===== config.mk =====
export PLATFORM = asap7
export DESIGN_NAME = sixteenbit_serial_addsub
export DESIGN_NICKNAME = d
export VERILOG_FILES = /design/src/rtl/sixteenbit_serial_addsub_pkg.sv /design/src/rtl/fourbit_carrysel.sv /design/src/rtl/sixteenbit_serial_addsub.sv
export SDC_FILE = /design/constraint.sdc
export NUM_CORES = 1
export LEC_CHECK = 0
export ABC_AREA = 1
export BUFFER_PORTS_ARGS = -buffer_cell BUFx2_ASAP7_75t_R
export CAP_MARGIN = 15
export CORE_UTILIZATION = 40
export CORNER = BC
export CTS_BUF_LIST = BUFx4_ASAP7_75t_R
export DETAILED_ROUTE_END_ITERATION = 12
export SYNTH_ARGS = -nofsm -noshare
export SYNTH_HDL_FRONTEND = slang
export SYNTH_SLANG_ARGS = --single-unit

===== constraint.sdc =====
# times in ps, capacitances in fF
create_clock -name Clk -period 290 [get_ports Clk]
set_input_delay 29 -clock Clk [delete_from_list [all_inputs] [get_ports Clk]]
set_output_delay 29 -clock Clk [all_outputs]
set_load 5 [all_outputs]

===== src/rtl/sixteenbit_serial_addsub_pkg.sv =====
// Shared widths and FSM encoding for the nibble-serial 16-bit adder/subtractor.
package sixteenbit_serial_addsub_pkg;

    localparam int WIDTH   = 16;
    localparam int SLICE   = 4;
    localparam int NSLICES = WIDTH / SLICE;
    localparam int IDX_W   = $clog2(NSLICES);

    localparam logic [IDX_W-1:0] LAST_IDX = IDX_W'(NSLICES - 1);

    typedef enum logic [1:0] {
        ST_IDLE = 2'd0,
        ST_RUN  = 2'd1,
        ST_DONE = 2'd2
    } state_t;

endpackage


===== src/rtl/fourbit_carrysel.sv =====
// 4-bit carry-select slice: both carry-in cases are precomputed, the real carry picks one.
module fourbit_carrysel
    import sixteenbit_serial_addsub_pkg::*;
(
    input  logic [SLICE-1:0] i_x,
    input  logic [SLICE-1:0] i_y,
    input  logic             i_cin,
    output logic [SLICE-1:0] o_sum,
    output logic             o_cout
);

    logic [SLICE:0] w_sum0;
    logic [SLICE:0] w_sum1;

    assign w_sum0 = {1'b0, i_x} + {1'b0, i_y};
    assign w_sum1 = w_sum0 + (SLICE+1)'(1);

    assign {o_cout, o_sum} = i_cin ? w_sum1 : w_sum0;

endmodule


===== src/rtl/sixteenbit_serial_addsub.sv =====
// Multi-cycle 16-bit add/subtract: one nibble per clock through a shared carry-select slice,
// carry rippled through a register, Start/Busy/Done handshake around it.
module sixteenbit_serial_addsub
    import sixteenbit_serial_addsub_pkg::*;
(
    input  logic             Clk,
    input  logic             Reset,
    input  logic             Start,
    input  logic             Sub,
    input  logic [WIDTH-1:0] X,
    input  logic [WIDTH-1:0] Y,
    input  logic             Cin,
    output logic             Busy,
    output logic             Done,
    output logic [WIDTH-1:0] Sum,
    output logic             Cout,
    output logic             Ovf
);

    state_t                  r_state;
    logic [IDX_W-1:0]        r_idx;
    logic                    r_carry;
    logic                    r_sub;
    logic [WIDTH-1:0]        r_x;
    logic [WIDTH-1:0]        r_yeff;
    logic [WIDTH-SLICE-1:0]  r_acc;
    logic                    r_busy;
    logic                    r_done;
    logic [WIDTH-1:0]        r_sum;
    logic                    r_cout;
    logic                    r_ovf;

    logic [SLICE-1:0]        w_x_slice;
    logic [SLICE-1:0]        w_y_slice;
    logic [SLICE-1:0]        w_slice_sum;
    logic                    w_slice_cout;
    logic                    w_c15;

    assign w_x_slice = r_x[r_idx*SLICE +: SLICE];
    assign w_y_slice = r_yeff[r_idx*SLICE +: SLICE];

    fourbit_carrysel u_slice (
        .i_x    (w_x_slice),
        .i_y    (w_y_slice),
        .i_cin  (r_carry),
        .o_sum  (w_slice_sum),
        .o_cout (w_slice_cout)
    );

    // Carry into the MSB, recovered from the MSB sum bit, for signed overflow.
    assign w_c15 = r_x[WIDTH-1] ^ r_yeff[WIDTH-1] ^ w_slice_sum[SLICE-1];

    always_ff @(posedge Clk or posedge Reset) begin
        if (Reset) begin
            r_state <= ST_IDLE;
            r_idx   <= '0;
            r_carry <= 1'b0;
            r_sub   <= 1'b0;
            r_x     <= '0;
            r_yeff  <= '0;
            r_acc   <= '0;
            r_busy  <= 1'b0;
            r_done  <= 1'b0;
            r_sum   <= '0;
            r_cout  <= 1'b0;
            r_ovf   <= 1'b0;
        end else begin
            case (r_state)
                ST_IDLE, ST_DONE: begin
                    r_done <= 1'b0;
                    if (Start) begin
                        r_x     <= X;
                        r_yeff  <= Sub ? ~Y : Y;
                        r_sub   <= Sub;
                        r_carry <= Sub ^ Cin;
                        r_idx   <= '0;
                        r_busy  <= 1'b1;
                        r_state <= ST_RUN;
                    end else begin
                        r_state <= ST_IDLE;
                    end
                end
                ST_RUN: begin
                    r_carry <= w_slice_cout;
                    if (r_idx == LAST_IDX) begin
                        // Final nibble goes straight to Sum so partial results never show.
                        r_sum   <= {w_slice_sum, r_acc};
                        r_cout  <= r_sub ? ~w_slice_cout : w_slice_cout;
                        r_ovf   <= w_slice_cout ^ w_c15;
                        r_done  <= 1'b1;
                        r_busy  <= 1'b0;
                        r_state <= ST_DONE;
                    end else begin
                        r_acc[r_idx*SLICE +: SLICE] <= w_slice_sum;
                        r_idx <= r_idx + 1'b1;
                    end
                end
                default: begin
                    r_busy  <= 1'b0;
                    r_done  <= 1'b0;
                    r_state <= ST_IDLE;
                end
            endcase
        end
    end

    assign Busy = r_busy;
    assign Done = r_done;
    assign Sum  = r_sum;
    assign Cout = r_cout;
    assign Ovf  = r_ovf;

endmodule


==> results of run 1 <==
## per-stage QoR
step	TNS, ps	util, %	instance area (µm²)	instances
finish	-10.44	49.16	70.64	660
CTS	-7.546	48.85	70.20	655
detailed placement	-30.63	47.71	68.56	638
global placement	-19.47	47.71	68.56	638
global route	-59.20	49.16	70.64	660
floorplan	-0.6594	-	62.14	495
## metal layers
layer / vias to the layer above / share of wire, %
M4: 37 / 7.7
M3: 165 / 45
M2: 2135 / 44
M6: 0 / 0
M5: 0 / 3.0
M1: 1530 / -
M7: - / 0
## placed cells by master, fill, tap and decap left out, drive strengths merged
| cell type | instances |
|---|---|
| AOI221 | 1 |
| AND2 | 7 |
| OA211 | 1 |
| XOR2 | 21 |
| AOI21 | 14 |
| OA21 | 6 |
| BUF | 95 |
| FA | 2 |
| NOR2 | 69 |
| OR2 | 1 |
| AOI22 | 2 |
| NOR3 | 1 |
| DFFASRHQN | 69 |
| OAI21 | 12 |
| AO32 | 1 |
| TIEHI | 69 |
| INV | 76 |
| AO21 | 63 |
| AO221 | 1 |
| OR3 | 1 |
| AND3 | 25 |
| AO22 | 1 |
| XNOR2 | 3 |
| NAND2 | 31 |
## final timing paths
| check | startpoint | end | slack [ps] |
|---|---|---|---|
| max | r_idx[0]$_DFFE_PP0P_ | Ovf$_DFFE_PP0P_ | -5 |
| min | Reset | r_x[0]$_DFFE_PP0P_ | -1 |
| max reg2reg | r_idx[0]$_DFFE_PP0P_ | Ovf$_DFFE_PP0P_ | -5 |
| min reg2reg | r_acc[2]$_DFFE_PP0P_ | r_acc[2]$_DFFE_PP0P_ | 48 |
| max in group asynchronous | Reset | r_acc[9]$_DFFE_PP0P_ | 252 |
| min in group Clk | X[9] | r_x[9]$_DFFE_PP0P_ | 2 |
## repair_timing
item | in CTS | in global routing
hold endpoints to repair | 0 | 2
hold buffers | 0 | 2
pin swaps | 1 | 0
endpoints found under the setup margin | 5 | 7
setup buffers | 2 | 3
gates resized for setup | 2 | 2
## cell type report
class / instances / area share, %
multi-input cells: 263 / 38.89
inverters: 71 / 4.603
repair buffers: 85 / 9.659
flip-flops and latches: 69 / 37.03
clock buffers: 10 / 1.445
clock inverters: 5 / 0.4747
tie cells: 69 / 4.272
well taps: 88 / 3.633
## power by group through the flow
stage | Combinational, W | Clock [W] | Sequential, W
finish | 0.00163 | 0.000216 | 0.000725
global route | 0.00171 | 0.000230 | 0.000737
floorplan | 0.00140 | 0 | 0.000708
global placement | 0.00157 | 0 | 0.000733
detailed placement | 0.00158 | 0 | 0.000733
CTS | 0.00162 | 0.000221 | 0.000726
## cell usage after synthesis, drive strengths merged, types with 3 or more instances
| master | count |
|---|---|
| OAI21 | 12 |
| OA21 | 6 |
| INV | 71 |
| DFFASRHQN | 69 |
| NOR2 | 69 |
| AOI21 | 14 |
| AO21 | 63 |
| AND3 | 25 |
| NAND2 | 31 |
| XOR2 | 21 |
| AND2 | 7 |
| BUF | 23 |
| XNOR2 | 3 |
## flip-flops by register name, indices dropped and copies added, names as in the netlist
| signal | flops |
|---|---|
| Busy | 1 |
| Cout | 1 |
| Ovf | 1 |
| Sum | 16 |
| r_acc | 12 |
| r_carry | 1 |
| r_idx | 2 |
| r_state | 2 |
| r_sub | 1 |
| r_x | 16 |
| r_yeff | 16 |
## cells by family after synthesis
family | share of synthesized area (%)
adder cells (fa/ha/maj) | 0.6897
flip-flops | 44.19
AND/OR/NAND/NOR | 21.75
buffers and inverters | 9.532
other | 0.07389
AO/OA/AOI/OAI | 17.17
XOR/XNOR | 6.601
## critical path, stage by stage, from the launching register on
cell	delay, ps
DFFASRHQNx1	50
BUFx6f	24
INVx6	13
NOR2x1	10
OAI21x1	14
NAND2x2	12
XNOR2x1	19
OA21x2	21
FAx1	32
BUFx3	18
AOI21x1	22
AND2x2	20
NOR3x1	13
NOR2x2	8
==> run_results.csv, run 1 <==
group,metric,value,unit
outcome,status,"finished with violations",
outcome,violations,"hold timing, setup timing",
routing,routedWlPerCell,1.605,µm
yosys,yosys.area.top_type,"DFFASRHQNx1",
sta,hold_viol,1,
global_route,grt_use_m4,1.974,%
die,io_pins,57,
cts,path_clk_slew,16,ps
place,pre_cts_slack,-12.88,ps
global_route,overflow,0,
sta,worst_slew_pin_slew,131.1,ps
place,place_congestion,0.5503,
sta,period_share,101.8,%
routing,drt_iter0_markers,97,
sta,worst_slack,-5.207,ps
cells_and_area,layout-drive-gt1-share,27.80,%
yosys,synth_ff_type,"DFFASRHQNx1",
place,hpwl,769.8,µm
die,std_cell_rows,44,
die,die_h,14.16,µm
yosys,synth_seq_cells,69,
setup_path,critPathCaptureType,"flip-flop",
setup_path,cp-start-kind,"flip-flop",
setup_path,path_max_fanout,13,
routing,wl_m2,466,µm
power,p_sw,0.001180,W
yosys,seq_area_frac_synth,44.19,%
power,intPower,0.001387,W
sta,skew,2.638,ps
cts,clockBufferDepth,2,
global_route,grt_pass1_vias,3740,
cells_and_area,layout.area.seq,26.16,µm²
setup_path,critPathKind,"flip-flop to flip-flop",
sta,finalSetupViolations,3,
cts,clock_latency,47,ps
global_route,m3_usage,12.79,%
yosys,synthDominantCellAreaShare,44.19,%
sta,drv_slew,0,
cells_and_area,syn2layout_area_growth,19.33,%
run,drv_cap,0,
setup_path,arrival,329,ps
yosys,syn_area,59.20,µm²
power,p_leak,34.01,nW
global_route,grt_pass1_wl,1.799,mm
global_route,track_usage,7.097,%
power,sw_frac_of_total,45.98,%
cells_and_area,fin_nets,607,
routing,routed_wirelength,1.059,mm
power,power_frac_comb,63.3,%
global_route,use_m2,17.72,%
cells_and_area,fillers,781,
setup_path,cp_data_required_time,324,ps
yosys,ys_top_cells_by_area,"DFFASRHQNx1 (44%), AO21x1 (9.3%), NOR2x1 (8.7%), INVx1 (5.0%), XOR2x2 (4.9%)",
power,power-per-cell-area,36340,nW/µm²
cells_and_area,n_antenna_cell,0,
routing,m4WireLength,82,µm
yosys,synthDistinctLibCells,33,
routing,antenna_left,0,
min_path,hold_class,"primary input to async pin",
sta,rsz0062_at_grt,"yes",
cts,cts_sinks,69,
die,dieWidth,14.16,µm
cts,ctsRootBufferMaster,"BUFx4",
yosys,yosysWarnings,1,
sta,fmax,3.387,GHz
yosys,synthArstFlopShare,100.0,%
cells_and_area,multi_input_area,27.47,µm²
yosys,syn_avg_cell_area,0.1386,µm²
cts,htreeDepth,3,
routing,drt-vias-per-instance,5.859,
yosys,syn_inst,427,
power,ir_drop,6.612,mV
global_route,grt_max_degree,70,
global_route,top_usage_layer,"M2",
routing,num_vias,3867,
power,clockPowerShare,8.4,%
power,total_power,0.002567,W
die,dieArea,200.6,µm²
cts,cts_buffers,9,
die,core-area,143.7,µm²
die,start_util,41.19,%
sta,slew_headroom,59.02,%
setup_path,reg2regPathDepth,13,
routing,first_pass_iters,4,
routing,m3_length,477,µm
place,port_buffers,56,
power,pwr-share-seq,28.2,%
routing,drc,0,
cts,cts_tree,"done",
sta,holdWs,-0.9928,ps
sta,post-route-min-period,295.2,ps
Note: power is estimated with default switching activity, not from simulation.
==> inputs of run 2 (changes only) <==
--- a/config.mk
+++ b/config.mk
@@ -12,6 +12,7 @@
 export CORNER = BC
 export CTS_BUF_LIST = BUFx4_ASAP7_75t_R
 export DETAILED_ROUTE_END_ITERATION = 12
+export PLACE_DENSITY_LB_ADDON = 0.15
 export SYNTH_ARGS = -nofsm -noshare
 export SYNTH_HDL_FRONTEND = slang
 export SYNTH_SLANG_ARGS = --single-unit
==> run_results.csv, run 2 (synthesis results as in run 1) <==
group,metric,value,unit
sta,fmax,3.379,GHz
cells_and_area,fin_nets,618,
sta,worst_slack,-5.963,ps
setup_path,reg2reg_from,"r_idx[0]$_DFFE_PP0P_",
cells_and_area,layout-drive-gt1-share,28.99,%
setup_path,path_max_fanout,13,
place,port_buffers,56,
sta,period_share,102.1,%
setup_path,path_cells,"BUFx6f -> INVx6 -> NAND2x1 -> AO21x1 -> NAND2x2 -> BUFx3 -> NAND2x1 -> OA21x2 -> FAx1 -> BUFx3 -> AOI21x1 -> AND2x2 -> NOR3x1 -> NOR2x2",
routing,drt_iter0_markers,110,
die,core-area,143.7,µm²
sta,rsz0062_at_grt,"yes",
cts,ctsRootBufferMaster,"BUFx4",
cts,cts_tree,"done",
global_route,grt_use_m4,2.155,%
cts,clock_latency,47,ps
setup_path,reg2regPathDepth,14,
min_path,whs_path_depth,3,
die,die_h,14.16,µm
setup_path,arrival,329,ps
run,drv_cap,0,
cts,htreeDepth,3,
cts,cts_sinks,69,
routing,routedWlPerCell,1.599,µm
min_path,hold_class,"primary input to flip-flop",
routing,routed_wirelength,1.073,mm
global_route,track_usage,7.055,%
power,p_leak,34.49,nW
setup_path,r2r-end,"Ovf$_DFFE_PP0P_",
cells_and_area,syn2layout_area_growth,20.74,%
outcome,status,"finished with violations",
sta,drv_slew,0,
global_route,top_usage_layer,"M2",
routing,num_vias,3881,
die,dieWidth,14.16,µm
global_route,grt_pass1_vias,3746,
power,ir_drop,5.937,mV
cells_and_area,finalInstanceArea,71.47,µm²
sta,skew,3.045,ps
power,power-per-cell-area,36190,nW/µm²
place,place_congestion,0.5600,
sta,hold_viol,0,
sta,fin_tns_setup,-10.47,ps
setup_path,crit_family,"buffers and inverters",
die,start_util,41.19,%
min_path,hp-start,"X[15]",
setup_path,cp-start-kind,"flip-flop",
global_route,grt_max_degree,39,
routing,antenna_left,0,
setup_path,critPathKind,"flip-flop to flip-flop",
place,placed_area,68.67,µm²
sta,slew_headroom,60.22,%
cells_and_area,mostFrequentLayoutCells,"DFFASRHQNx1 (69), TIEHIx1 (69), BUFx2 (68)",
place,hpwl,785,µm
global_route,use_m2,17.22,%
routing,first_pass_iters,4,
setup_path,cp_data_required_time,323,ps
setup_path,path_buf_inv,4,
die,io_pins,57,
setup_path,critical-path-slowest-cell,"DFFASRHQNx1",
min_path,min_to,"r_x[15]$_DFFE_PP0P_",
cts,path_clk_slew,16,ps
cells_and_area,n_antenna_cell,0,
sta,post-route-min-period,296.0,ps
setup_path,reg2reg_slack,-6,ps
cts,cts_buffers,9,
die,dieArea,200.6,µm²
global_route,m3_usage,12.59,%
sta,finalSetupViolations,2,
setup_path,critPathLaunch,"r_idx[0]$_DFFE_PP0P_",
setup_path,max_stage_delay,49,ps
routing,drc,0,
cts,clockBufferDepth,2,
outcome,violations,"setup timing",
die,std_cell_rows,44,
routing,drt-vias-per-instance,5.784,
global_route,grt_pass1_wl,1.765,mm
setup_path,critPathCaptureType,"flip-flop",
global_route,overflow,0,
sta,worst_slew_pin_slew,127.3,ps
==> run 2: cell types whose count changed in the layout (fill, tap and decap cells not counted) <==
cell | previous run | this run
BUFx2 | 58 | 68
INVx1 | 66 | 67
INVx4 | 1 | 2
INVx3 | 2 | 0
BUFx4f | 0 | 1
==> run 2: layout make-up <==
cell class,instances,area (µm²)
tie,69,3.018
clock inverter,5,0.3499
sequential,69,26.16
tap,88,2.566
multi-input combinational,263,27.47
clock buffer,10,1.021
fill,789,72.23
inverter,71,3.222
timing repair buffer,96,7.669
==> run 2: per-layer routing <==
| layer | share of wire, % | wire length (µm) | vias to the layer above |
|---|---|---|---|
| M7 | 0 | 0 | - |
| M6 | 0 | 0 | 0 |
| M5 | 3.5 | 38 | 0 |
| M4 | 7.4 | 79 | 36 |
| M3 | 45 | 480 | 154 |
| M2 | 44 | 474 | 2138 |
| M1 | - | - | 1553 |
==> run 2: through the flow <==
| step | hold WS (ps) | total power (W) | util [%] | setup slack [ps] | instances |
|---|---|---|---|---|---|
| after detailed placement | 47.49 | 0.002333 | 47.79 | -10.77 | 640 |
| after global placement | 47.72 | 0.002326 | 47.79 | -7.647 | 640 |
| final | 3.684 | 0.002586 | 49.74 | -5.963 | 671 |
| after floorplan | 39.63 | 0.002110 | - | -0.6594 | 495 |
| after CTS | 0.1143 | 0.002581 | 48.86 | -6.018 | 657 |
| after global routing | 0.2403 | 0.002696 | 49.74 | -15.88 | 671 |
==> run 2: worst min-delay path, stage by stage <==
cell	delay (ps)
BUFx2	11
AND3x1	11
AO21x1	12
==> run 2: worst max-delay path by stage <==
stage,endpoint,depth (start not counted)
final,Ovf$_DFFE_PP0P_,14
after global routing,Ovf$_DFFE_PP0P_,14
after CTS,Ovf$_DFFE_PP0P_,14
after detailed placement,Ovf$_DFFE_PP0P_,13
after global placement,Ovf$_DFFE_PP0P_,13
after floorplan,Ovf$_DFFE_PP0P_,14
==> run 2: where the power goes <==
group	switching [W]	internal [W]	total, W
registers	0.000114	0.000598	0.000712
clock network	0.000127	0.0000895	0.000216
logic	0.000945	0.000712	0.00166
==> run 2: timing repair <==
action	CTS	global route
hold buffers	0	12
setup buffers	2	2
gates cloned	0	0
endpoints found under the hold margin	0	12
gates resized for setup	0	3
setup endpoints to repair	5	6
pin swaps	1	0
==> inputs of run 3 (changes only) <==
--- a/config.mk
+++ b/config.mk
@@ -13,6 +13,7 @@
 export CTS_BUF_LIST = BUFx4_ASAP7_75t_R
 export DETAILED_ROUTE_END_ITERATION = 12
 export PLACE_DENSITY_LB_ADDON = 0.15
+export REMOVE_ABC_BUFFERS = 1
 export SYNTH_ARGS = -nofsm -noshare
 export SYNTH_HDL_FRONTEND = slang
 export SYNTH_SLANG_ARGS = --single-unit
==> run_results.csv, run 3 (synthesis results as in run 1) <==
group,metric,value,unit
setup_path,path_max_fanout,5,
setup_path,cp-start-kind,"flip-flop",
global_route,grt_pass1_vias,3699,
sta,worst_slew_pin_slew,131.7,ps
global_route,track_usage,6.929,%
global_route,grt_max_degree,37,
run,drv_cap,0,
sta,period_share,101.3,%
cts,clock_latency,47,ps
power,ir_drop,6.082,mV
setup_path,critPathKind,"flip-flop to flip-flop",
setup_path,max_stage_delay,40,ps
place,port_buffers,56,
sta,post-route-min-period,293.9,ps
cts,cts_sinks,69,
setup_path,path_cells,"BUFx3 -> BUFx6f -> NOR2x2 -> INVx1 -> AOI21x1 -> NOR2x1 -> NAND2x1 -> AOI21x1 -> OA21x2 -> FAx1 -> BUFx3 -> AOI21x1 -> AND2x2 -> NOR3x1 -> NOR2x2",
routing,drt-vias-per-instance,5.743,
die,die_h,14.16,µm
die,core-area,143.7,µm²
setup_path,cp_common_cell,"AOI21x1",
cells_and_area,fin_nets,622,
setup_path,reg2reg_slack,-4,ps
cts,clockBufferDepth,2,
routing,num_vias,3882,
cts,cts_tree,"done",
routing,first_pass_iters,3,
power,power-per-cell-area,36530,nW/µm²
die,dieArea,200.6,µm²
routing,routedWlPerCell,1.547,µm
cells_and_area,mostFrequentLayoutCells,"DFFASRHQNx1 (69), TIEHIx1 (69), BUFx2 (68)",
cts,ctsRootBufferMaster,"BUFx4",
cts,cts_buffers,9,
global_route,overflow,0,
routing,m4WireLength,74,µm
setup_path,arrival,328,ps
routing,routed_wirelength,1.046,mm
sta,slew_headroom,58.85,%
setup_path,crit_family,"simple AND/OR/NAND/NOR gates",
sta,finalSetupViolations,2,
sta,skew,3.479,ps
routing,antenna_left,0,
cells_and_area,layout-drive-gt1-share,30.95,%
cells_and_area,n_antenna_cell,0,
power,p_leak,35.36,nW
routing,drc,0,
setup_path,cp_data_required_time,324,ps
sta,rsz0062_at_grt,"yes",
sta,worst_slack,-3.882,ps
sta,hold_viol,0,
global_route,grt_pass1_wl,1.723,mm
die,std_cell_rows,44,
setup_path,path_buf_inv,4,
die,start_util,41.19,%
die,io_pins,57,
setup_path,critPathCaptureType,"flip-flop",
routing,m3_length,502,µm
die,dieWidth,14.16,µm
cells_and_area,syn2layout_area_growth,22.27,%
place,hpwl,785.3,µm
routing,drt_iter0_markers,35,
sta,fin_tns_setup,-7.622,ps
cts,path_clk_slew,18,ps
outcome,status,"finished with violations",
place,place_congestion,0.5636,
cells_and_area,fin_util,50.37,%
cts,htreeDepth,3,
min_path,hold_class,"primary input to async pin",
sta,drv_slew,0,
outcome,violations,"setup timing",
setup_path,critical-path-slowest-cell,"DFFASRHQNx1",
sta,fmax,3.403,GHz
routing,wl_m2,432,µm
run 3: cell type report:
class	instances	area (µm²)
fill	782	71.33
sequential	69	26.16
tap	88	2.566
tie	69	3.018
clock inverter	5	0.3353
clock buffer	11	1.123
inverter	71	3.310
timing repair buffer	100	8.165
multi-input combinational	263	27.70
run 3: path summary, 6_finish.rpt:
check | from | cells past startpoint | to
worst max register to register | r_idx[0]$_DFFE_PP0P_ | 15 | Ovf$_DFFE_PP0P_
worst min-delay path | Reset | 2 | Sum[8]$_DFFE_PP0P_
max in group asynchronous | Reset | 3 | r_state[1]$_DFFE_PP0P_
min in group Clk | X[2] | 3 | r_x[2]$_DFFE_PP0P_
worst min register to register | Sum[14]$_DFFE_PP0P_ | 2 | Sum[14]$_DFFE_PP0P_
worst max-delay path | r_idx[0]$_DFFE_PP0P_ | 15 | Ovf$_DFFE_PP0P_
run 3: what timing repair did:
action                     in CTS  in global routing
hold buffers                    6                  4
pin swaps                       5                 17
gates resized for setup         5                  7
setup endpoints to repair       5                  6
hold endpoints to repair        6                  4
cloned                          2                  0
setup buffers                   3                  4
run 3: report_power, final:
part           internal [W]  total [W]  leakage [nW]  switching [W]
clock network     0.0000975   0.000225          1.05       0.000127
registers          0.000598   0.000712          7.88       0.000113
logic              0.000753    0.00171          26.4       0.000954
total               0.00145    0.00264          35.4        0.00119
run 3: layer usage:
layer	up-vias	share of wire [%]	track usage [%]
M1	1562	-	-
M4	37	7.1	2.256
M7	-	0	0
M5	0	3.4	2.816
M3	143	48	13.53
M6	0	0	0
M2	2140	41	15.40
run 3: through the flow:
stage,instance area (µm²),cells,total power (W),hold slack (ps),setup slack (ps)
floorplan,59.73,472,0.002032,31.93,-86.46
global placement,68.93,641,0.002327,47.70,-8.548
detailed placement,68.93,641,0.002338,47.72,-11.24
CTS,71.49,668,0.002619,0.03214,-3.970
global route,72.38,676,0.002754,0.1308,-14.48
finish,72.38,676,0.002644,1.715,-3.882
